**config.mk**
```make
export PLATFORM = ihp-sg13g2
export DESIGN_NAME = fetch_sequencer
export DESIGN_NICKNAME = d
export VERILOG_FILES = /design/src/rtl/core_pkg.sv /design/src/rtl/fetch_sequencer.sv
export SDC_FILE = /design/constraint.sdc
export NUM_CORES = 1
export LEC_CHECK = 0
export BUFFER_PORTS_ARGS = -buffer_cell sg13g2_buf_2
export CELL_PAD_IN_SITES_DETAIL_PLACEMENT = 0
export CELL_PAD_IN_SITES_GLOBAL_PLACEMENT = 1
export CORE_MARGIN = 20
export CORE_UTILIZATION = 37
export DETAILED_ROUTE_END_ITERATION = 7
export PLACE_DENSITY_LB_ADDON = 0.1
export SETUP_SLACK_MARGIN = 0.2
export SYNTH_ARGS = -nofsm -noshare
export SYNTH_HDL_FRONTEND = slang
export SYNTH_SLANG_ARGS = --single-unit
```
**constraint.sdc**
```tcl
create_clock -name clk -period 1.05 [get_ports clk]
set_input_delay 0.21 -clock clk [delete_from_list [all_inputs] [get_ports clk]]
set_output_delay 0.21 -clock clk [all_outputs]
set_load 0.05 [all_outputs]
```
**src/rtl/core_pkg.sv**
```systemverilog
// rtl/core_pkg.sv - shared types and constants for the fetch front end
package core_pkg;

  typedef enum logic [1:0] {IDLE, REQ, WAIT, HOLD} fetch_state_t;

  localparam int INST_BYTES = 4;

  typedef logic [31:0] addr_t;

endpackage

```
**src/rtl/fetch_sequencer.sv**
```systemverilog
// rtl/fetch_sequencer.sv - program counter owner and single-outstanding instruction fetch sequencer
module fetch_sequencer
  import core_pkg::*;
#(
  parameter addr_t RESET_PC = 32'h0000_0000
) (
  input  logic        clk,
  input  logic        reset_n,
  input  logic        run,
  input  logic        redirect_en,
  input  logic [31:0] redirect_addr,
  output logic        imem_req_valid,
  input  logic        imem_req_ready,
  output logic [31:0] imem_req_addr,
  input  logic        imem_rsp_valid,
  input  logic [31:0] imem_rsp_data,
  output logic        inst_valid,
  input  logic        inst_ready,
  output logic [31:0] inst_data,
  output logic [31:0] inst_pc,
  output logic        flush
);

  fetch_state_t state;
  addr_t        pc;
  logic         drop_pending;
  logic         req_fire;
  logic         stale_rsp;
  addr_t        redirect_target;
  logic         unused_addr_bits;

  // Handshake outputs are decoded purely from registered state, so there is
  // no combinational path from any input to any output.
  assign imem_req_valid   = (state == REQ) && !drop_pending;
  assign imem_req_addr    = pc;
  assign inst_valid       = (state == HOLD);

  assign req_fire         = imem_req_valid && imem_req_ready;
  // A response while a drop is owed always belongs to the abandoned request.
  assign stale_rsp        = drop_pending && imem_rsp_valid;
  assign redirect_target  = {redirect_addr[31:2], 2'b00};
  assign unused_addr_bits = ^redirect_addr[1:0];

  // Fetch FSM with pc, instruction buffer, stale-response tracking and flush pulse
  always_ff @(posedge clk) begin
    if (!reset_n) begin
      state        <= IDLE;
      pc           <= RESET_PC;
      drop_pending <= 1'b0;
      flush        <= 1'b0;
      inst_data    <= '0;
      inst_pc      <= '0;
    end else begin
      flush <= redirect_en;
      if (redirect_en) begin
        pc <= redirect_target;
        if (state != IDLE) begin
          state <= REQ;
        end
        case (state)
          // A request accepted on the redirect edge still gets a response
          // that must be swallowed later.
          REQ: begin
            if (req_fire) begin
              drop_pending <= 1'b1;
            end else if (stale_rsp) begin
              drop_pending <= 1'b0;
            end
          end
          // A response landing on the redirect edge is simply ignored here.
          WAIT: drop_pending <= !imem_rsp_valid;
          default: begin
            if (stale_rsp) begin
              drop_pending <= 1'b0;
            end
          end
        endcase
      end else begin
        if (stale_rsp) begin
          drop_pending <= 1'b0;
        end
        case (state)
          IDLE: begin
            if (run) begin
              state <= REQ;
            end
          end
          REQ: begin
            if (req_fire) begin
              state <= WAIT;
            end else if (!run) begin
              state <= IDLE;
            end
          end
          WAIT: begin
            if (imem_rsp_valid) begin
              inst_data <= imem_rsp_data;
              inst_pc   <= pc;
              pc        <= pc + addr_t'(INST_BYTES);
              state     <= HOLD;
            end
          end
          HOLD: begin
            if (inst_ready) begin
              state <= run ? REQ : IDLE;
            end
          end
          default: state <= IDLE;
        endcase
      end
    end
  end

endmodule

```
==> metrics.cfg, run 1 <==
[status]
status = finished, violations left
violations = max-fanout violations, negative setup slack

[hold_path]
min_from = imem_rsp_data[26]
min_to = inst_data[26]
min_path_cells = 3
hp-class = in -> reg

[critical_path]
crit_slowest_cell = or4_1
r2r_setup_slack_ps = -120
rr_endpoint = imem_req_addr[27]
worstSetupPathType = reg -> reg
cpPeakStageDelay_ps = 280
reg2reg_depth = 5
crit_required_ps = 1230
regToRegStartpoint = imem_req_addr[4]
crit_start = imem_req_addr[4]
start_kind = flop
end_kind = flop
crit_chain = nand4_1, buf_4, or4_1, o21ai_1, and4_1
arrival_ps = 1350
crit_fanout = 6

[synthesis]
yosysSeqAreaShare_pct = 52.0
synth_mux_area_share_pct = 0.401
ys_types = 32
synth-xor-area-share_pct = 1.44
synth.avg_cell_area_um2 = 16.0
ys.flop_type = dfrbpq_1
synth_comb_area_leader = simple AND/OR/NAND/NOR gates
synthCells = 566
ys_ff_latch = 96
syn_area_um2 = 9040
ys_warn_count = 1
synth-simple-area-share_pct = 20.2
synth_compound_area_share_pct = 19.3

[cts]
clk_pin_slew_ps = 30
tritoncts = built
clkLatencyLatePin_ps = 310
cts-hold-fix-buffers = 0
cts.sinks = 96
cts_buffers = 17
clock-root-buffer = buf_8
cts_max_path_buffers = 2
htreeDepth = 4

[die]
die_w_um = 196
die_y_um = 196
start_util_pct = 38.3
die-area_um2 = 38500
num_rows = 40
num_tap_cells = 0
pin_count = 170
core_area_um2 = 23600

[grt]
antenna_found_initial = 0
grt_pass1_wl_um = 40500
grt.metal3_usage_pct = 14.3
top_usage_layer = Metal2
grt_usage_pct = 9.21
grt_max_degree = 17
grt_overflow = 0
grt_pass1_vias = 5625
metal2_usage_pct = 23.6
grt_use_metal4_pct = 0

[routing]
routed_wl_um = 27100
drt_first_pass_iters = 4
ant_nets = 0
drc = 0
wl_per_cell_um = 27.1
vias = 5303
drt-initial-drc-count = 229
viasPerCell = 5.30

[timing]
max_clock_freq_mhz = 854
timing.final.crit_share_pct = 112
report.final.hold_viol_count = 0
maxSlewViolCount = 0
finalSetupViolations = 84
rsz0062_at_grt = true
worst_slew_pin_slew_ps = 243
layout_min_cycle_time_ps = 1170
finClkSkew_ps = 14.4
setup_ws_ps = -121
relSlewSlack_pct = 90.3
drv_fanout = 1

[placement]
place_area_um2 = 12400
gp_congestion = 0.557
dp_hpwl_um = 19100
io_buffers = 163
dp_cells = 902

[cells_and_area]
layout_commonest_cell = buf_8
antenna_cells = 0
fin_area_um2 = 17400
finalNonFillerCells = 1000
most-common-layout-cells = 123 x buf_8, 101 x buf_2, 97 x buf_1, 96 x tiehi, 89 x dfrbpq_2
nFillCells = 1005
area_growth_syn_to_layout_pct = 92.3
nets = 1058
drive_gt1_share_pct = 54.1

[flow_run]
drv_cap = 0

[pwr]
power.leakage_nw = 602
cellPowerDensity_nw_per_um2 = 574
ir_worst_vdd_uv = 57800

-- state kept, by name (all words and copies together) (netlist names) --
| register | count |
|---|---|
| flush | 1 |
| imem_req_addr | 30 |
| inst_pc | 30 |
| inst_data | 32 |
| state | 2 |
| drop_pending | 1 |
-- area by class of cell --
type / count / area, um2 / share of cell area (%)
clock buffer: 32 / 858 / 4.93
multi-input combinational: 397 / 4500 / 25.9
timing repair buffer: 362 / 6360 / 36.6
tie: 100 / 726 / 4.17
inverter: 13 / 88.9 / 0.511
sequential: 96 / 4860 / 28.0
-- cell usage after synthesis (4+ instances only) --
library cell / number / area [um2]
a22oi_1: 4 / 43.4
nand2_1: 83 / 602
inv_1: 13 / 70.8
a21oi_1: 88 / 798
dfrbpq_1: 96 / 4700
nor3_1: 21 / 191
or2_1: 11 / 99.8
nor2_1: 12 / 87.1
buf_2: 12 / 109
o21ai_1: 84 / 762
nand2b_1: 7 / 63.5
nor2b_1: 7 / 63.5
nand3_1: 7 / 63.5
xnor2_1: 8 / 116
nand4_1: 16 / 174
a21o_1: 10 / 127
and4_1: 11 / 160
nor4_2: 4 / 87.1
buf_1: 40 / 290
nor4_1: 11 / 120
-- kinds of logic after synthesis --
logic type / count (synthesis)
muxes: 2
xor gates and xnor gates: 9
DFF: 96
and+or+nand+nor: 199
AOI/OAI and AO/OA: 187
buffers and inverters: 71
other: 2
-- per-layer routing --
layer	part of all wire (%)	wire length (um)
Metal5	0	0
Metal4	1.3	353
Metal3	43	11600
Metal2	56	15100
-- worst max-delay path, delay by kind of cell (launching register included) --
| family | cells | cell delay [ps] |
|---|---|---|
| buffers and inverters | 1 | 130 |
| AND/OR/NAND/NOR | 3 | 580 |
| flip-flops | 1 | 190 |
| AO/OA/AOI/OAI | 1 | 140 |
-- metrics by stage --
step                      hold slack (ps)  utilization, %  total power, mW  setup TNS, ps  setup WS [ps]
after floorplan                       299               -             5.61          -1790           -171
after global placement                290            52.4             5.89          -8370           -143
after detailed placement              298            52.4             5.91         -10870           -172
after CTS                            59.0            70.5             9.96          -3070           -118
after global routing                 47.8            73.7             10.3          -9740           -200
final                                71.2            73.7             9.98          -3370           -121
-- repair_timing --
item | 4_1_cts | 5_1_grt
pin swaps | 65 | 42
setup buffers | 40 | 26
resized for setup | 417 | 112
endpoints found under the setup margin | 189 | 187
-- power breakdown --
part | internal, mW | total (mW) | switching, mW
Sequential | 5.09 | 5.14 | 0.0512
Combinational | 0.637 | 1.23 | 0.595
Clock | 2.44 | 3.61 | 1.16
Total | 8.17 | 9.98 | 1.81
-- worst max-delay path by stage --
| stage | endpoint | slack (ps) | cells past startpoint |
|---|---|---|---|
| 5_1_grt | imem_req_addr[28] | -200 | 5 |
| 6_report | imem_req_addr[27] | -120 | 5 |
| 2_1_floorplan | imem_req_addr[26] | -170 | 6 |
| 4_1_cts | imem_req_addr[20] | -120 | 7 |
| 3_3_place_gp | imem_req_addr[25] | -140 | 7 |
| 3_5_place_dp | inst_data[0] | -170 | 8 |
No activity file was read; power rests on OpenSTA's default activity.
==> inputs of run 2 (changes only) <==
--- a/config.mk
+++ b/config.mk
@@ -8,11 +8,12 @@
 export BUFFER_PORTS_ARGS = -buffer_cell sg13g2_buf_2
 export CELL_PAD_IN_SITES_DETAIL_PLACEMENT = 0
 export CELL_PAD_IN_SITES_GLOBAL_PLACEMENT = 1
-export CORE_MARGIN = 20
+export CORE_MARGIN = 17
 export CORE_UTILIZATION = 37
 export DETAILED_ROUTE_END_ITERATION = 7
 export PLACE_DENSITY_LB_ADDON = 0.1
 export SETUP_SLACK_MARGIN = 0.2
+export SLEW_MARGIN = 20
 export SYNTH_ARGS = -nofsm -noshare
 export SYNTH_HDL_FRONTEND = slang
 export SYNTH_SLANG_ARGS = --single-unit
==> run 2 against run 1 <==
Net effect: the run still ends with max-fanout violations, negative setup slack unresolved; register-to-register slack hardly changed; clock-buffer cell count did not move; clock skew fell by 10 ps; non-clock buffer count down 13; critical path type unchanged; largest cell class unchanged.
==> metrics.cfg, run 2 (synthesis results as in run 1) <==
[hold_path]
min_to = inst_data[1]
min_path_cells = 3
min_from = imem_rsp_data[1]
hp-class = in -> reg

[routing]
viasPerCell = 5.43
drt-metal2-wl_um = 15200
route.metal4.wl_um = 402
wl_metal3_um = 10900
drt_first_pass_iters = 4
wl_per_cell_um = 26.9
drc = 0
vias = 5362
routed_wl_um = 26500
drt-initial-drc-count = 259
ant_nets = 0

[grt]
grt_max_degree = 17
grt_usage_pct = 8.94
top_usage_layer = Metal2
grt_pass1_vias = 5391
grt_pass1_wl_um = 37300
metal2_usage_pct = 22.7
grt_overflow = 0
antenna_found_initial = 0
grt_use_metal4_pct = 0
grt.metal3_usage_pct = 14.0

[timing]
layout_min_cycle_time_ps = 1170
finClkSkew_ps = 3.90
worst_slew_pin_slew_ps = 247
maxSlewViolCount = 0
timing.final.crit_share_pct = 111
rsz0062_at_grt = true
setup_ws_ps = -117
whs_ps = 78.2
tns_ps = -3220
drv_fanout = 1
report.final.hold_viol_count = 0
max_clock_freq_mhz = 857
finalSetupViolations = 89
relSlewSlack_pct = 90.2

[placement]
dp_hpwl_um = 18400
place_area_um2 = 12300
gp_congestion = 0.531
io_buffers = 163

[cells_and_area]
layout_commonest_cell = buf_8
most-common-layout-cells = 127 x buf_8, 107 x buf_2, 96 x tiehi, 90 x dfrbpq_2, 84 x o21ai_1
nets = 1045
area_growth_syn_to_layout_pct = 93.3
largest_register = inst_data
nFillCells = 979
largest_reg_flops = 32
drive_gt1_share_pct = 56.2
fin_area_um2 = 17500
antenna_cells = 0

[cts]
clock-root-buffer = buf_8
cts.sinks = 96
htreeDepth = 4
tritoncts = built
clkLatencyLatePin_ps = 300
cts_buffers = 17
cts_max_path_buffers = 2
cts-hold-fix-buffers = 0
clk_pin_slew_ps = 30

[status]
status = finished, violations left
violations = max-fanout violations, negative setup slack

[flow_run]
drv_cap = 0

[critical_path]
crit_chain = nand3b_1, buf_8, or4_1, o21ai_1, and4_1
crit_fanout = 8
end_kind = flop
rr_endpoint = imem_req_addr[27]
regToRegStartpoint = state[0]
r2r_setup_slack_ps = -120
reg2reg_depth = 5
cpPeakStageDelay_ps = 240
worstSetupPathType = reg -> reg
arrival_ps = 1350
crit_family = simple AND/OR/NAND/NOR gates
crit_slowest_cell = or4_1
crit_required_ps = 1230
cp_num_buf_inv = 1
start_kind = flop

[pwr]
power_mw = 9.99
ir_worst_vdd_uv = 26600
cellPowerDensity_nw_per_um2 = 572
power.leakage_nw = 610

[die]
pin_count = 170
core_area_um2 = 23600
die_w_um = 190
die_y_um = 190
num_tap_cells = 0
num_rows = 40
die-area_um2 = 36200
start_util_pct = 38.3

[run 2: cell types whose count changed in the layout (fill, tap and decap cells not counted), sizes merged]
cell and change:
buf -13
[run 2: tightest hold or removal path: cells and delay by family]
family	cells	cell delay, ps
AO/OA/AOI/OAI	1	40
buffers and inverters	1	60
AND/OR/NAND/NOR	1	30
[run 2: worst max-delay path by stage]
stage,from,end,slack (ps),depth (start not counted)
after floorplan,imem_req_addr[6],imem_req_addr[26],-170,6
after global placement,imem_rsp_valid,inst_pc[17],-150,7
after detailed placement,imem_rsp_valid,inst_data[8],-200,8
after CTS,imem_req_addr[4],imem_req_addr[22],-100,7
after global routing,state[0],imem_req_addr[31],-170,7
final,state[0],imem_req_addr[27],-120,5
[run 2: area by class of cell]
| cell class | count | area, um2 | area share [%] |
|---|---|---|---|
| multi-input cells | 397 | 4550 | 26.0 |
| clock buffers | 32 | 858 | 4.91 |
| inverters | 13 | 78.0 | 0.446 |
| flip-flops and latches | 96 | 4870 | 27.8 |
| tie cells | 100 | 726 | 4.15 |
| repair buffers | 349 | 6400 | 36.6 |
[run 2: routing by layer]
| layer | share of wire [%] | vias up |
|---|---|---|
| Metal5 | 0.030 | - |
| Metal2 | 57 | 2465 |
| Metal3 | 41 | 91 |
| Metal1 | - | 2802 |
| Metal4 | 1.5 | 4 |
[run 2: repair_timing]
action / in CTS / in global routing
endpoints found under the setup margin: 186 / 168
setup buffers: 13 / 43
pin swaps: 22 / 85
resized for setup: 291 / 247
[run 2: metrics by stage]
| stage | utilization [%] | std cells | worst slack [ps] |
|---|---|---|---|
| after floorplan | - | 664 | -171 |
| after global placement | 52.4 | 899 | -148 |
| after detailed placement | 52.4 | 899 | -201 |
| after CTS | 64.9 | 944 | -95.6 |
| after global routing | 74.1 | 987 | -171 |
| final | 74.1 | 987 | -117 |
[run 2: power by group]
part | internal [mW] | switching, mW
combinational | 0.652 | 0.595
clock | 2.44 | 1.16
sequential | 5.09 | 0.0553
